## src/rtl/lzoc_pkg.sv

```systemverilog
// Shared types and helpers for the pipelined leading/trailing zero/one counter.
package lzoc_pkg;

    // Per-operand counting mode; it is consumed by the stage-0 normaliser.
    typedef struct packed {
        logic ones;   // 1 = count ones, 0 = count zeros
        logic trail;  // 1 = count from LSB, 0 = count from MSB
    } lzoc_mode_t;

    // Width of a run-length count able to hold 0..w inclusive.
    function automatic int lzoc_cnt_w(input int w);
        return $clog2(w) + 32'sd1;
    endfunction

endpackage

```

## src/rtl/lzoc_stage.sv

```systemverilog
// One binary-search step of the leading-zero counter with its pipeline register.
// Optional feature: LZOC_NORM_EN carries and incrementally shifts the normalised operand.
module lzoc_stage
    import lzoc_pkg::*;
#(
    parameter int DATA_WIDTH = 16,
    parameter int TAG_WIDTH  = 4,
    parameter int WIN        = 16
) (
    input  logic                                clk,
    input  logic                                rst_n,
    input  logic                                flush_i,
    input  logic                                up_valid_i,
    input  logic [WIN-1:0]                      up_win_i,
    input  logic [lzoc_cnt_w(DATA_WIDTH)-1:0]   up_cnt_i,
    input  logic [TAG_WIDTH-1:0]                up_tag_i,
`ifdef LZOC_NORM_EN
    input  logic [DATA_WIDTH-1:0]               up_norm_i,
    output logic [DATA_WIDTH-1:0]               norm_o,
`endif
    input  logic                                dn_ready_i,
    output logic                                valid_o,
    output logic [WIN/2-1:0]                    win_o,
    output logic [lzoc_cnt_w(DATA_WIDTH)-1:0]   cnt_o,
    output logic [TAG_WIDTH-1:0]                tag_o
);

    localparam int CW   = lzoc_cnt_w(DATA_WIDTH);
    localparam int HALF = WIN / 2;
    localparam int BIT  = $clog2(WIN) - 1;   // count bit resolved by this step

    logic                 upper_zero_s;
    logic                 load_s;
    logic                 valid_q, valid_d;
    logic [HALF-1:0]      win_q, win_d;
    logic [CW-1:0]        cnt_q, cnt_d;
    logic [TAG_WIDTH-1:0] tag_q;
`ifdef LZOC_NORM_EN
    logic [DATA_WIDTH-1:0] norm_q, norm_d;
`endif

    assign upper_zero_s = ~|up_win_i[WIN-1:HALF];
    // Load when empty or when the current contents leave this cycle.
    assign load_s       = ~valid_q | dn_ready_i;

    // Search step: keep the half that still holds the first set bit.
    always_comb begin
        win_d = up_win_i[HALF-1:0];
        if (upper_zero_s) begin
            win_d = up_win_i[HALF-1:0];
        end else begin
            win_d = up_win_i[WIN-1:HALF];
        end
        cnt_d      = up_cnt_i;
        cnt_d[BIT] = upper_zero_s;
`ifdef LZOC_NORM_EN
        if (upper_zero_s) begin
            norm_d = up_norm_i << HALF;
        end else begin
            norm_d = up_norm_i;
        end
`endif
    end

    // Next valid: flush empties, a load takes the upstream valid, else hold.
    always_comb begin
        if (flush_i) begin
            valid_d = 1'b0;
        end else if (load_s) begin
            valid_d = up_valid_i;
        end else begin
            valid_d = valid_q;
        end
    end

    // Occupancy flag; the only state in this stage that needs a reset.
    always_ff @(posedge clk or negedge rst_n) begin
        if (!rst_n) begin
            valid_q <= 1'b0;
        end else begin
            valid_q <= valid_d;
        end
    end

    // Payload registers; contents are meaningless while valid_q is low.
    always_ff @(posedge clk) begin
        if (load_s && up_valid_i) begin
            win_q  <= win_d;
            cnt_q  <= cnt_d;
            tag_q  <= up_tag_i;
`ifdef LZOC_NORM_EN
            norm_q <= norm_d;
`endif
        end
    end

    assign valid_o = valid_q;
    assign win_o   = win_q;
    assign cnt_o   = cnt_q;
    assign tag_o   = tag_q;
`ifdef LZOC_NORM_EN
    assign norm_o  = norm_q;
`endif

endmodule

```

## src/rtl/lzoc_pipe.sv

```systemverilog
// Pipelined leading/trailing zero/one counter with valid/ready flow control.
// Stage 0 normalises (invert/reverse) so all later stages count leading zeros.
// Optional feature: define LZOC_NORM_EN to add the out_norm port and shift datapath.
module lzoc_pipe
    import lzoc_pkg::*;
#(
    parameter int DATA_WIDTH = 16,
    parameter int TAG_WIDTH  = 4
) (
    input  logic                                clk,
    input  logic                                rst_n,
    input  logic                                flush,
    input  logic                                in_valid,
    output logic                                in_ready,
    input  logic [DATA_WIDTH-1:0]               in_data,
    input  logic                                in_ones,
    input  logic                                in_trail,
    input  logic [TAG_WIDTH-1:0]                in_tag,
    output logic                                out_valid,
    input  logic                                out_ready,
    output logic [lzoc_cnt_w(DATA_WIDTH)-1:0]   out_cnt,
    output logic                                out_all,
`ifdef LZOC_NORM_EN
    output logic [DATA_WIDTH-1:0]               out_norm,
`endif
    output logic [TAG_WIDTH-1:0]                out_tag
);

    localparam int K  = $clog2(DATA_WIDTH);
    localparam int CW = lzoc_cnt_w(DATA_WIDTH);

    if ((DATA_WIDTH < 2) || ((DATA_WIDTH & (DATA_WIDTH - 1)) != 0)) begin : g_bad_width
        $error("lzoc_pipe: DATA_WIDTH must be a power of two >= 2");
    end

    lzoc_mode_t            mode_s;
    logic [DATA_WIDTH-1:0] inv_s, s0_data_d;
    logic                  s0_valid_q, s0_valid_d;
    logic [DATA_WIDTH-1:0] s0_data_q;
    logic [TAG_WIDTH-1:0]  s0_tag_q;

    // Stage valids (bit 0 = stage 0) and the ready each stage sees from downstream.
    logic [K:0]            valid_vec_s;
    logic [K+1:0]          rdy_vec_s;
    // Remaining windows of stages 1..K packed back to back (DW/2 + DW/4 + ... + 1).
    logic [DATA_WIDTH-2:0] win_all_s;
    logic [CW-1:0]         cnt_s [0:K];
    logic [TAG_WIDTH-1:0]  tag_s [0:K];
`ifdef LZOC_NORM_EN
    logic [DATA_WIDTH-1:0] norm_s [0:K];
`endif

    assign mode_s.ones  = in_ones;
    assign mode_s.trail = in_trail;

    // Normalise the operand so downstream only ever counts leading zeros.
    always_comb begin
        inv_s     = mode_s.ones ? ~in_data : in_data;
        s0_data_d = inv_s;
        if (mode_s.trail) begin
            for (int i = 0; i < DATA_WIDTH; i++) begin
                s0_data_d[i] = inv_s[DATA_WIDTH-1-i];
            end
        end else begin
            s0_data_d = inv_s;
        end
    end

    // Ready chain without a recursive net: stage i may load unless it and
    // every stage after it are full and the output is stalled.
    always_comb begin
        logic full_s;
        full_s          = ~out_ready;
        rdy_vec_s       = '0;
        rdy_vec_s[K+1]  = out_ready;
        for (int i = K; i >= 0; i--) begin
            full_s       = full_s & valid_vec_s[i];
            rdy_vec_s[i] = ~full_s;
        end
    end

    assign in_ready = ~flush & rdy_vec_s[0];

    // Stage-0 next valid: flush empties, a free slot takes the offered operand.
    always_comb begin
        if (flush) begin
            s0_valid_d = 1'b0;
        end else if (rdy_vec_s[0]) begin
            s0_valid_d = in_valid;
        end else begin
            s0_valid_d = s0_valid_q;
        end
    end

    // Stage-0 occupancy flag.
    always_ff @(posedge clk or negedge rst_n) begin
        if (!rst_n) begin
            s0_valid_q <= 1'b0;
        end else begin
            s0_valid_q <= s0_valid_d;
        end
    end

    // Stage-0 payload, captured on an accepted handshake.
    always_ff @(posedge clk) begin
        if (in_valid && in_ready) begin
            s0_data_q <= s0_data_d;
            s0_tag_q  <= in_tag;
        end
    end

    assign valid_vec_s[0] = s0_valid_q;
    assign cnt_s[0]       = '0;
    assign tag_s[0]       = s0_tag_q;
`ifdef LZOC_NORM_EN
    assign norm_s[0]      = s0_data_q;
`endif

    for (genvar k = 1; k <= K; k++) begin : g_st
        localparam int WIN     = DATA_WIDTH >> (k - 1);
        localparam int OFF     = DATA_WIDTH - (DATA_WIDTH >> (k - 1));
        localparam int OFF_PRV = DATA_WIDTH - (DATA_WIDTH >> (k - 2 < 0 ? 0 : k - 2));
        logic [WIN-1:0] up_win_s;

        if (k == 1) begin : g_first
            assign up_win_s = s0_data_q;
        end else begin : g_next
            assign up_win_s = win_all_s[OFF_PRV + WIN - 1 : OFF_PRV];
        end

        lzoc_stage #(
            .DATA_WIDTH (DATA_WIDTH),
            .TAG_WIDTH  (TAG_WIDTH),
            .WIN        (WIN)
        ) u_stage (
            .clk        (clk),
            .rst_n      (rst_n),
            .flush_i    (flush),
            .up_valid_i (valid_vec_s[k-1]),
            .up_win_i   (up_win_s),
            .up_cnt_i   (cnt_s[k-1]),
            .up_tag_i   (tag_s[k-1]),
`ifdef LZOC_NORM_EN
            .up_norm_i  (norm_s[k-1]),
            .norm_o     (norm_s[k]),
`endif
            .dn_ready_i (rdy_vec_s[k+1]),
            .valid_o    (valid_vec_s[k]),
            .win_o      (win_all_s[OFF + WIN/2 - 1 : OFF]),
            .cnt_o      (cnt_s[k]),
            .tag_o      (tag_s[k])
        );
    end

    assign out_valid = valid_vec_s[K];

    // Output view: the last remaining bit decides the all-matched case;
    // everything is forced to zero while no result is held.
    always_comb begin
        out_cnt  = '0;
        out_all  = 1'b0;
        out_tag  = '0;
`ifdef LZOC_NORM_EN
        out_norm = '0;
`endif
        if (valid_vec_s[K]) begin
            out_all = ~win_all_s[DATA_WIDTH-2];
            out_tag = tag_s[K];
            if (~win_all_s[DATA_WIDTH-2]) begin
                out_cnt = CW'(DATA_WIDTH);
            end else begin
                out_cnt  = cnt_s[K];
`ifdef LZOC_NORM_EN
                out_norm = norm_s[K];
`endif
            end
        end else begin
            out_cnt = '0;
        end
    end

endmodule

```

## config.mk

```make
export PLATFORM = ihp-sg13g2
export DESIGN_NAME = lzoc_pipe
export DESIGN_NICKNAME = d
export VERILOG_FILES = /design/src/rtl/lzoc_pkg.sv /design/src/rtl/lzoc_stage.sv /design/src/rtl/lzoc_pipe.sv
export SDC_FILE = /design/constraint.sdc
export NUM_CORES = 1
export LEC_CHECK = 0
export BUFFER_PORTS_ARGS = -buffer_cell sg13g2_buf_4
export CAP_MARGIN = 20
export CORE_ASPECT_RATIO = 1.2
export CORE_MARGIN = 18
export CORE_UTILIZATION = 57
export CTS_CLUSTER_SIZE = 6
export DETAILED_ROUTE_END_ITERATION = 12
export PLACE_DENSITY = 0.81
export SYNTH_ARGS = -nofsm -noshare
export SYNTH_HDL_FRONTEND = slang
export SYNTH_SLANG_ARGS = --single-unit
```

## constraint.sdc

```tcl
create_clock -name clk -period 1.62 [get_ports clk]
set_clock_uncertainty 0.05 [all_clocks]
set_input_delay 0 -clock clk [delete_from_list [all_inputs] [get_ports clk]]
set_output_delay 0 -clock clk [all_outputs]
set_load 0.02 [all_outputs]
```

=== Word-level counts from Yosys, hierarchy flattened ===
Index checks and enable logic that the tools add are counted.

* Register bits: 66
* Bits of input ports: 27
* Output and inout port bits: 12
* Bits in read-only memories: 0
* Memory bits (writable): 0
* Logic and storage cells: 77
* Bits in latches: 0
* Memories: 0

* Divide/modulo/power cells: 0
* Eq/ne operators: 1
* $lt $le $gt $ge: 0
* $mul: 0
* Muxes and demuxes: 19
* Reductions and logical operators: 16
* $add $sub $neg: 0
* Shift operators: 0
* Bitwise gates (word level): 22

{| class="wikitable"
|+ Operator list
! cell !! number
|-
| $mux 16 || 2
|-
| $not 16->16 || 1
|-
| $mux 1 || 11
|-
| $not 1->1 || 11
|-
| $mux 5 || 2
|-
| $mux 4 || 2
|-
| $mux 8 || 1
|-
| $reduce_bool 2->1 || 4
|-
| $reduce_or 8->1 || 1
|-
| $and 1x1->1 || 6
|-
| $logic_and 1x1->1 || 5
|-
| $logic_not 1->1 || 4
|-
| $or 1x1->1 || 4
|-
| $reduce_or 4->1 || 1
|-
| $mux 2 || 1
|-
| $ne 2x2->1 const B || 1
|-
| $reduce_or 2->1 || 1
|}

=== Depth between registers and ports, before layout ===
Gate-level depths: netlist of run 1.

* Depth in word-level cells: 9
* Mapped depth: 5
* Mapped depth without buffers: 4

=== Hierarchy ===
A second synthesis of run 1 with hierarchy kept.

* Cells, all modules: 300
* Area total of the unflattened synthesis: 6653.1 µm²

{| class="wikitable"
|+ Modules (own cells, without submodules)
! module !! area each (µm²) !! times used !! cells each !! sequential area each (µm²)
|-
| lzoc_pipe || 2260.7 || 1 || 104 || 1028.8
|-
| lzoc_stage (g_st[1].u_stage) || 1558.3 || 1 || 84 || 881.8
|-
| lzoc_stage (g_st[2].u_stage) || 1128.6 || 1 || 49 || 685.8
|-
| lzoc_stage (g_st[3].u_stage) || 899.9 || 1 || 34 || 587.9
|-
| lzoc_stage (g_st[4].u_stage) || 805.6 || 1 || 29 || 538.9
|}

=== Worst setup path before layout of run 1 ===
OpenSTA, ideal clock, no wires.

* Path type: register to register
* From: reg g_st[4].u_stage.valid_q
* To: reg g_st[2].u_stage.win_q[3]
* Cell stages (with the launch flop): 6
* Path buffers: 1
* Clock period less this slack: 1.239 ns
* Arrival time: 1.070 ns
* Required time: 1.451 ns
* Setup time: 0.119 ns
* Setup slack: 0.381 ns
* Path through: dfrbpq_1 nand3b_1 o21ai_1 buf_4 mux2_1 a21o_1

* Word-level cells in the longest chain between the ends: 5

{| class="wikitable"
|+ RTL lines
! element !! line !! source
|-
| start: declaration || lzoc_stage.sv:34 || <nowiki>logic valid_q, valid_d;</nowiki>
|-
| start signal: assignment || lzoc_stage.sv:81 || <nowiki>valid_q <= valid_d;</nowiki>
|-
| $and 1x1->1 (2 in series) || lzoc_pipe.sv:77 || <nowiki>full_s = full_s & valid_vec_s[i];</nowiki>
|-
| $not 1->1 || lzoc_pipe.sv:78 || <nowiki>rdy_vec_s[i] = ~full_s;</nowiki>
|-
| $or 1x1->1 || lzoc_stage.sv:44 || <nowiki>assign load_s = ~valid_q | dn_ready_i;</nowiki>
|-
| $logic_and 1x1->1 || lzoc_stage.sv:87 || <nowiki>if (load_s && up_valid_i) begin</nowiki>
|-
| end signal: assignment || lzoc_stage.sv:88 || <nowiki>win_q <= win_d;</nowiki>
|-
| end: declaration || lzoc_stage.sv:35 || <nowiki>logic [HALF-1:0] win_q, win_d;</nowiki>
|}

Every way passes these cells.
A chain may end at the register's enable or synchronous reset.

=== Final worst setup path of run 1 ===
* From: reg g_st[3].u_stage.valid_q
* To: reg g_st[1].u_stage.win_q[0]

* Word-level cells in the longest chain between the ends: 5

{| class="wikitable"
|+ RTL lines
! element !! line
|-
| start: declaration || lzoc_stage.sv:34
|-
| start signal: assignment || lzoc_stage.sv:81
|-
| $and 1x1->1 (2 in series) || lzoc_pipe.sv:77
|-
| $not 1->1 || lzoc_pipe.sv:78
|-
| $or 1x1->1 || lzoc_stage.sv:44
|-
| $logic_and 1x1->1 || lzoc_stage.sv:87
|-
| end signal: assignment || lzoc_stage.sv:88
|-
| end: declaration || lzoc_stage.sv:35
|}

Every way passes these cells.

==> results of run 1 <==
-- sequential cells by signal, indices dropped and copies added (netlist names) --
name and flops:
g_st.u_stage.valid_o 4, g_st.u_stage.cnt_o 10, s0_valid_q 1, s0_tag_q 4, g_st.u_stage.tag_o 16, g_st.u_stage.win_o 15
g_st.up_win_s 16
-- power by group --
part	switching, mW	internal (mW)
registers	0.174	2.78
clock network	0.449	0.768
logic	0.158	0.371
-- timing repair --
item,in CTS,in global routing
hold endpoints to repair,30,0
resized for setup,0,0
setup buffers,0,0
hold buffers,35,0
-- routing by layer --
| metal | vias to the layer above | part of all wire | global-route usage |
|---|---|---|---|
| Metal5 | - | 0 | 0 |
| Metal2 | 786 | 0.61 | 0.182 |
| Metal4 | 0 | 0.014 | 0.000510 |
| Metal1 | 1118 | - | - |
| Metal3 | 19 | 0.37 | 0.0855 |
-- logic make-up (layout without fill, tap and decap cells) --
| logic type | Yosys count | count (layout) | share of synthesized area |
|---|---|---|---|
| buf+inv | 17 | 123 | 0.0308 |
| simple gates | 32 | 32 | 0.0550 |
| xor+xnor | 16 | 16 | 0.0419 |
| other cells | 1 | 61 | 0.00131 |
| compound gates | 27 | 27 | 0.0543 |
| mux | 71 | 71 | 0.233 |
| flops | 66 | 66 | 0.583 |
-- synthesized netlist by cell type, types with 2 or more instances --
master    count
nor3_1        2
buf_1         6
xor2_1       16
dfrbpq_1     66
buf_8         3
nor2b_1       3
mux2_1       68
a21o_1       14
and2_1        9
inv_1         6
nand2b_1      2
nor2_1        3
a21oi_1       8
nand2_1       5
mux2_2        3
nor4_1        3
o21ai_1       4
-- stage by stage --
stage,cell area [µm²],utilization,total power [mW],setup slack [ns]
2_1_floorplan,5980,-,3.30,0.381
3_3_place_gp,6490,0.683,3.41,0.282
3_5_place_dp,6490,0.683,3.45,0.235
4_1_cts,7530,0.792,4.73,0.219
5_1_grt,7530,0.792,4.91,0.0848
6_report,7530,0.792,4.70,0.199
-- worst paths after layout --
kind                                     startpoint                  endpoint  slack [ns]
max reg2reg                 g_st[3].u_stage.valid_o  g_st[1].u_stage.win_o[0]        0.20
max                         g_st[3].u_stage.valid_o  g_st[1].u_stage.win_o[0]        0.20
max in group asynchronous                     rst_n   g_st[1].u_stage.valid_o        1.29
min reg2reg                g_st[4].u_stage.cnt_o[0]  g_st[4].u_stage.cnt_o[0]        0.23
min                                        in_trail       g_st[1].up_win_s[4]        0.02
min in group asynchronous                     rst_n   g_st[3].u_stage.valid_o        0.21
-- final cells by class --
class | count | area, µm²
flip-flops and latches | 66 | 3230
clock buffers | 17 | 392
repair buffers | 86 | 1220
clock inverters | 14 | 76.2
tie cells | 61 | 443
multi-input cells | 146 | 2130
inverters | 6 | 32.7
fillers | 341 | 1970
-- worst max-delay path, cell delays in order, from the launching register on --
cell      delay [ns]
dfrbpq_1        0.20
nand3b_1        0.21
nor3_2          0.22
nand2b_2        0.19
buf_1           0.21
mux2_2          0.22
==> key figures, run 1 <==
STA
  • Max Clk Rate: 0.704 GHz
  • Min Tclk post-route: approximately 1.4 ns
  • Unrepaired setup endpoints after global routing: false
  • Worst hold margin: 0.0238 ns
  • Max Slew Vio Count: 0
  • Headroom to the max-slew limit: 0.890
  • Max-fanout violation count: 1
  • Slew @ Worst Pin: 0.276 ns
  • Finish-stage setup viols: 0
  • Endpoints failing hold: 0
  • Aggregate negative setup slack: 0 ns
  • Fin crit share: 0.877

Finish
  • Commonest non-fill, non-tap cell in the layout: mux2_1
  • Cell Count, Final, Fillers Out: slightly below 400
  • Nets: between 400 and 500
  • Most frequent cells in the layout: 68 x mux2_1, 66 x dfrbpq_1, 61 x tiehi
  • # diodes: 0
  • Layout cell share with drive strength beyond 1: 0.157
  • Area Growth Syn to Fin: 35.8%

GRT
  • Grt ovf: 0
  • Initial antenna violation count: 0
  • GRT Total Usage: 0.0641
  • Vias in the first global route: 1992
  • First-pass GRT wire length: 12800 µm
  • Largest net degree at the start of global routing: 17

Drt
  • Routed wl Metal4: 112 µm
  • Average wire per standard cell: approximately 20 µm
  • DR iter-0 viols: 82
  • Metal2 wire length: 4780 µm
  • Remaining DRCs: 0
  • WL Metal3: roughly 2900 µm
  • Via-per-instance ratio: 4.86
  • First-pass iteration count of the detailed router: 4
  • Vias: 1923
  • Routed Antenna Nets: 0
  • Total wire length: between 7000 and 8000 µm

Power and ir drop
  • Leak: 193 nW
  • Worst VDD drop: 0.0100 V
  • Total power per unit cell area: 625 nW/µm²

Synthesis
  • Yosys cell types: 26
  • Dominant cells by area after synthesis: dfrbpq_1 58%, mux2_1 22%, xor2_1 4.2%
  • YS warnings: 1
  • Cell count after synthesis: 230
  • Post-Syn Area: 5540 µm²
  • Seq/Total Area, Yosys: 0.583
  • Avg Cell Area, Syn: between 20 and 25 µm²
  • Top cell type's share of synthesized area: 0.583
  • Synth Register Bits: 66
  • Synth area leader: dfrbpq_1
  • Top FF cell, synth: dfrbpq_1

Placed design
  • Post-placement cell count: 330
  • Post-detail-place hpwl: approximately 5600 µm
  • Input/output buffers: 38
  • RePlAce Congestion: 0.503

Clock tree
  • Latest clock arrival within the worst-skew pair: 0.33 ns
  • Clock Pin Slew Worst Setup and Hold Paths: 0.03 ns
  • Clock sinks: 66
  • TritonCTS buffer count: 17
  • Depth of the CTS H-tree: 4
  • Root Driver: buf_4
  • CTS tree: done
  • CTS max path bufs: 2

Floorplan
  • Tap cells: 0
  • Die Ht: around 140 µm
  • Ports: 39
  • Die area: 18200 µm²
  • Initial core utilization: 0.583
  • Die width: roughly 130 µm
  • Core area: 9500 µm²
  • Row cnt: 28

Hold path
  • Hold Crit Class: input port to flop
  • Worst Hold Depth: 4

Setup path
  • CP Class: flop to flop
  • R2R depth: 5
  • Maximum fanout along the worst path: 8
  • Data arrival, critical path: between 1.5 and 2 ns
  • CP required: 1.78 ns
  • Worst setup EP type: flop
  • Crit path launch type: flop

Run status
  • Failing checks: fanout limit
  • Status: finished, violations left

Job
  • Max-cap viol count: 0
No activity file was read; power rests on OpenSTA's default activity.
==> run 2, diff against run 1 <==
--- a/config.mk
+++ b/config.mk
@@ -12,7 +12,7 @@
 export CORE_UTILIZATION = 57
 export CTS_CLUSTER_SIZE = 6
 export DETAILED_ROUTE_END_ITERATION = 12
-export PLACE_DENSITY = 0.81
+export PLACE_DENSITY = 0.77
 export SYNTH_ARGS = -nofsm -noshare
 export SYNTH_HDL_FRONTEND = slang
 export SYNTH_SLANG_ARGS = --single-unit
==> key figures, run 2 (synthesized netlist as in run 1, its figures left out) <==
Run status
  • Status: finished, violations left
  • Failing checks: fanout limit

GRT
  • First-pass GRT wire length: 12700 µm (-0.17%)
  • GRT Total Usage: 0.0647 (+0.000559)
  • Grt ovf: 0 (unchanged)
  • Initial antenna violation count: 0 (unchanged)
  • Vias in the first global route: 1979 (-0.65%)
  • Largest net degree at the start of global routing: 17 (unchanged)

STA
  • Headroom to the max-slew limit: 0.810 (-0.0794)
  • Max-fanout violation count: 1 (unchanged)
  • Slew @ Worst Pin: 0.475 ns (+0.199 ns)
  • Max Slew Vio Count: 0 (unchanged)
  • Aggregate negative setup slack: 0 ns (unchanged)
  • Worst hold margin: 0.140 ns (+0.116 ns)
  • Endpoints failing hold: 0 (unchanged)
  • Finish-stage setup viols: 0 (unchanged)
  • Unrepaired setup endpoints after global routing: false
  • Min Tclk post-route: 1.39 ns (-0.0332 ns)
  • Fin crit share: 0.856 (-0.0205)
  • Max Clk Rate: 0.721 GHz (+2.4%)

Placed design
  • Post-detail-place hpwl: 5790 µm (+3.3%)
  • RePlAce Congestion: 0.488 (-2.9%)
  • Input/output buffers: 38 (unchanged)

Job
  • Max-cap viol count: 0 (unchanged)

Hold path
  • Hold Crit Class: input port to flop
  • Worst Hold Path EP: g_st[2].u_stage.valid_o
  • Min-delay src: flush
  • Worst Hold Depth: 3 (-1)

Clock tree
  • Depth of the CTS H-tree: 4 (unchanged)
  • Latest clock arrival within the worst-skew pair: 0.33 ns (about the same)
  • CTS max path bufs: 2 (unchanged)
  • TritonCTS buffer count: 17 (unchanged)
  • Clock Pin Slew Worst Setup and Hold Paths: 0.03 ns (about the same)
  • Clock sinks: 66 (unchanged)
  • Post-CTS resize count: 0 (unchanged)
  • Hold_buf cts: 34 (-2.9%)
  • # Post-CTS Setup Buffers: 0 (unchanged)
  • CTS tree: done
  • Root Driver: buf_4

Finish
  • Area Growth Syn to Fin: 35.8% (unchanged)
  • Nets: 410 (-0.24%)
  • Layout cell share with drive strength beyond 1: 0.159 (+0.00293)
  • Commonest non-fill, non-tap cell in the layout: mux2_1
  • Most frequent cells in the layout: 68 x mux2_1, 66 x dfrbpq_1, 61 x tiehi
  • # diodes: 0 (unchanged)

Drt
  • Metal2 wire length: 4980 µm (+4.4%)
  • Average wire per standard cell: 20.0 µm (+1.7%)
  • Via-per-instance ratio: 4.82 (-0.79%)
  • Routed wl Metal4: 49 µm (-56%)
  • WL Metal3: 2880 µm (-1.2%)
  • First-pass iteration count of the detailed router: 4 (unchanged)
  • DR iter-0 viols: 55 (-33%)
  • Vias: 1903 (-1.0%)
  • Remaining DRCs: 0 (unchanged)
  • Total wire length: 7920 µm (+1.4%)
  • Routed Antenna Nets: 0 (unchanged)

Setup path
  • Worst r2r src: g_st[3].u_stage.valid_o
  • CP Class: flop to flop
  • Worst setup EP type: flop
  • Maximum fanout along the worst path: 7 (-1)
  • Worst r2r dst: g_st[2].u_stage.win_o[2]
  • R2r setup slk: 0.23 ns (+0.03 ns)
  • R2R depth: 4 (-1)
  • CP required: 1.79 ns (about the same)
  • Data arrival, critical path: 1.55 ns (-0.03 ns)
  • Crit path launch type: flop

Power and ir drop
  • Sequential power share: 0.627 (-0.002)
  • Switch Pwr: 788 µW (+0.78%)
  • P_int: 3.92 mW (about the same)
  • Power share of the combinational group: 0.113 (about the same)
  • Leak: 192 nW (-0.35%)
  • Switching share of power: 0.167 (+0.00104)
  • Total power per unit cell area: 626 nW/µm² (+0.15%)
  • Worst VDD drop: 0.00615 V (-39%)
  • Clock power share: 0.260 (about the same)

Floorplan
  • Tap cells: 0 (unchanged)
  • Initial core utilization: 0.583 (unchanged)
  • Core area: 9500 µm² (unchanged)
  • Die area: 18200 µm² (unchanged)
  • Ports: 39 (unchanged)
  • Die Ht: 144 µm (unchanged)
  • Row cnt: 28 (unchanged)
  • Die width: 126 µm (unchanged)
[run 2: power groups by stage]
stage	combinational [mW]	sequential (mW)	clock, mW
2_1_floorplan	0.388	2.91	0
3_3_place_gp	0.443	2.97	0
3_5_place_dp	0.465	2.99	0
4_1_cts	0.526	2.97	1.24
5_1_grt	0.583	3.00	1.33
6_report	0.531	2.95	1.22
[run 2: how the worst max path moves through the flow]
stage                            startpoint                       end  slack (ns)  cells after the start
floorplan           g_st[4].u_stage.valid_o  g_st[2].u_stage.win_o[3]        0.38                      5
global placement    g_st[3].u_stage.valid_o  g_st[2].u_stage.win_o[2]        0.29                      4
detailed placement  g_st[3].u_stage.valid_o  g_st[2].u_stage.win_o[0]        0.24                      4
CTS                 g_st[3].u_stage.valid_o  g_st[2].u_stage.win_o[3]        0.22                      4
global route        g_st[3].u_stage.valid_o  g_st[2].u_stage.win_o[0]        0.11                      4
finish              g_st[3].u_stage.valid_o  g_st[2].u_stage.win_o[2]        0.23                      4
[run 2: final cells by class]
| cell class | count | area [µm²] |
|---|---|---|
| clock buffers | 17 | 392 |
| clock inverters | 14 | 76.2 |
| fillers | 346 | 1970 |
| inverters | 6 | 32.7 |
| multi-input cells | 146 | 2130 |
| flip-flops and latches | 66 | 3230 |
| tie cells | 61 | 443 |
| repair buffers | 85 | 1220 |
[run 2: routing by layer]
| metal | share of wire | up-vias | track usage |
|---|---|---|---|
| Metal5 | 0 | - | 0 |
| Metal1 | - | 1124 | - |
| Metal2 | 0.63 | 772 | 0.182 |
| Metal4 | 0.0062 | 0 | 0 |
| Metal3 | 0.36 | 7 | 0.0877 |
[run 2: stage by stage]
stage | util | worst slack (ns) | std cells | total power, mW | instance area, µm²
after floorplan | - | 0.381 | 290 | 3.30 | 5980
after global placement | 0.684 | 0.288 | 330 | 3.42 | 6500
after detailed placement | 0.684 | 0.238 | 330 | 3.45 | 6500
after CTS | 0.792 | 0.220 | 395 | 4.74 | 7530
after global routing | 0.792 | 0.105 | 395 | 4.91 | 7530
final | 0.792 | 0.233 | 395 | 4.71 | 7530
[run 2: worst max-delay path: stages (launching register included)]
cell      delay [ns]
dfrbpq_1        0.19
nand3b_1        0.20
o21ai_1         0.46
nor2b_1         0.21
a21o_1          0.16
==> run 3, diff against run 2 <==
--- a/config.mk
+++ b/config.mk
@@ -12,7 +12,7 @@
 export CORE_UTILIZATION = 57
 export CTS_CLUSTER_SIZE = 6
 export DETAILED_ROUTE_END_ITERATION = 12
-export PLACE_DENSITY = 0.77
+export PLACE_DENSITY = 0.84
 export SYNTH_ARGS = -nofsm -noshare
 export SYNTH_HDL_FRONTEND = slang
 export SYNTH_SLANG_ARGS = --single-unit
==> key figures, run 3 (synthesized netlist as in run 1, its figures left out) <==
Setup path
  • CP required: 1.79 ns (about the same)
  • Worst path buffer plus inverter count: 1 (+1)
  • Crit path launch type: flop
  • Maximum fanout along the worst path: 8 (+1)
  • Critical Path Stages: 5 (+1)
  • Worst setup EP type: flop
  • Slowest CP cell: nand3b_1
  • CP Cell Sequence: nand3b_1 -> nor3_2 -> nand2b_2 -> buf_1 -> mux2_2
  • CP Class: flop to flop
  • R2R depth: 5 (+1)
  • Maximum cell stage delay along the critical path: 0.22 ns (-0.24 ns)
  • Data arrival, critical path: 1.60 ns (+0.05 ns)
  • CP delay by family, top: simple AND/OR/NAND/NOR gates

Power and ir drop
  • Leak: 193 nW (+0.60%)
  • Sequential power share: 0.628 (about the same)
  • Switch Pwr: 794 µW (+0.74%)
  • Clock power share: 0.260 (about the same)
  • Pwr Total: 4.71 mW (about the same)
  • Power share of the combinational group: 0.112 (about the same)
  • Total power per unit cell area: 628 nW/µm² (+0.39%)
  • Worst VDD drop: 0.00456 V (-26%)
  • Switching share of power: 0.168 (+0.00114)
  • P_int: 3.92 mW (about the same)

STA
  • Unrepaired setup endpoints after global routing: false
  • Slew @ Worst Pin: 0.285 ns (-0.191 ns)
  • Fin crit share: 0.888 (+0.0315)
  • Max-fanout violation count: 1 (unchanged)
  • Max Slew Vio Count: 0 (unchanged)
  • Min Tclk post-route: 1.44 ns (+0.0510 ns)
  • Aggregate negative setup slack: 0 ns (unchanged)
  • Finish-stage setup viols: 0 (unchanged)
  • Endpoints failing hold: 0 (unchanged)
  • Headroom to the max-slew limit: 0.886 (+0.0760)
  • Max Clk Rate: 0.695 GHz (-3.5%)

Clock tree
  • Root Driver: buf_4
  • Clock sinks: 66 (unchanged)
  • CTS max path bufs: 2 (unchanged)
  • Post-CTS resize count: 0 (unchanged)
  • # Post-CTS Setup Buffers: 0 (unchanged)
  • Depth of the CTS H-tree: 4 (unchanged)
  • CTS tree: done
  • Latest clock arrival within the worst-skew pair: 0.33 ns (about the same)
  • TritonCTS buffer count: 17 (unchanged)
  • Clock Pin Slew Worst Setup and Hold Paths: 0.03 ns (about the same)

Finish
  • Final-layout fill cell count: 353 (+2.0%)
  • Area Growth Syn to Fin: 35.3%
  • Commonest non-fill, non-tap cell in the layout: mux2_1
  • Layout cell share with drive strength beyond 1: 0.157 (-0.00253)
  • Nets: 410 (unchanged)
  • # diodes: 0 (unchanged)
  • Most frequent cells in the layout: 68 x mux2_1, 66 x dfrbpq_1, 61 x tiehi

Run status
  • Status: finished, violations left
  • Failing checks: fanout limit

Floorplan
  • Die width: 126 µm (unchanged)
  • Die Ht: 144 µm (unchanged)
  • Ports: 39 (unchanged)
  • Core area: 9500 µm² (unchanged)
  • Initial core utilization: 0.583 (unchanged)
  • Die area: 18200 µm² (unchanged)
  • Tap cells: 0 (unchanged)
  • Row cnt: 28 (unchanged)

GRT
  • First-pass GRT wire length: 14000 µm (+10%)
  • Largest net degree at the start of global routing: 17 (unchanged)
  • Vias in the first global route: 2132 (+7.7%)
  • Initial antenna violation count: 0 (unchanged)
  • GRT Total Usage: 0.0709 (+0.00621)
  • Grt ovf: 0 (unchanged)

Drt
  • DR iter-0 viols: 58 (+5.5%)
  • Routed Antenna Nets: 0 (unchanged)
  • Average wire per standard cell: 21.3 µm (+6.5%)
  • Total wire length: 8430 µm (+6.5%)
  • Vias: 1979 (+4.0%)
  • Remaining DRCs: 0 (unchanged)
  • Via-per-instance ratio: 5.01 (+4.0%)
  • First-pass iteration count of the detailed router: 4 (unchanged)

Placed design
  • RePlAce Congestion: 0.483 (-0.90%)
  • Input/output buffers: 38 (unchanged)
  • Post-detail-place hpwl: 5680 µm (-1.8%)

Hold path
  • Hold Crit Class: input port to flop
  • Worst Hold Depth: 4 (+1)

Job
  • Max-cap viol count: 0 (unchanged)
run 3: cell types whose count changed in the layout (fill, tap and decap cells not counted):
| cell | previous run | this run |
|---|---|---|
| buf_8 | 17 | 16 |
| buf_1 | 12 | 14 |
| dlygate4sd3_1 | 34 | 33 |
run 3: power by group through the flow:
stage | Clock [mW] | Sequential, mW | Combinational (mW)
after floorplan | 0 | 2.91 | 0.388
after global placement | 0 | 2.97 | 0.441
after detailed placement | 0 | 2.98 | 0.458
after CTS | 1.24 | 2.97 | 0.517
after global routing | 1.34 | 3.00 | 0.589
final | 1.23 | 2.96 | 0.528
run 3: final timing paths:
kind                                          start                  endpoint  slack (ns)
setup / recovery            g_st[3].u_stage.valid_o  g_st[1].u_stage.win_o[0]        0.18
hold / removal                             in_trail       g_st[1].up_win_s[4]        0.04
setup reg to reg            g_st[3].u_stage.valid_o  g_st[1].u_stage.win_o[0]        0.18
hold reg to reg            g_st[4].u_stage.cnt_o[0]  g_st[4].u_stage.cnt_o[0]        0.24
max in group asynchronous                     rst_n                s0_valid_q        1.32
min in group asynchronous                     rst_n   g_st[2].u_stage.valid_o        0.18
run 3: cell type report:
| class | instances | area [µm²] | share of cell area |
|---|---|---|---|
| clock inverter | 14 | 76.2 | 0.0102 |
| tie | 61 | 443 | 0.0590 |
| multi-input combinational | 146 | 2130 | 0.284 |
| inverter | 6 | 32.7 | 0.00435 |
| sequential | 66 | 3230 | 0.431 |
| clock buffer | 17 | 392 | 0.0522 |
| timing repair buffer | 85 | 1190 | 0.159 |
run 3: through the flow:
step	area (µm²)	instances	util	hold WS (ns)	setup slack, ns
5_1_grt	7500	395	0.790	0.0226	0.0882
6_report	7500	395	0.790	0.0403	0.182
2_1_floorplan	5980	290	-	0.00272	0.381
3_5_place_dp	6490	331	0.684	0.102	0.256
4_1_cts	7500	395	0.790	0.00178	0.195
3_3_place_gp	6490	331	0.684	0.100	0.286
run 3: layer usage:
layer / vias to the layer above / global-route usage / wire, µm
Metal2: 842 / 0.200 / 5280
Metal3: 21 / 0.0946 / 3040
Metal4: 0 / 0.000765 / 115
Metal1: 1116 / - / -
Metal5: - / 0 / 0
run 3: what timing repair did:
item | CTS | global route
hold endpoints to repair | 30 | 0
setup endpoints to repair | 0 | 0
hold buffers | 33 | 0
run 3: worst register-to-register path: stages (launching register included):
cell and delay (ns):
dfrbpq_1 0.19, nand3b_1 0.22, nor3_2 0.22, nand2b_2 0.20, buf_1 0.22, mux2_2 0.22
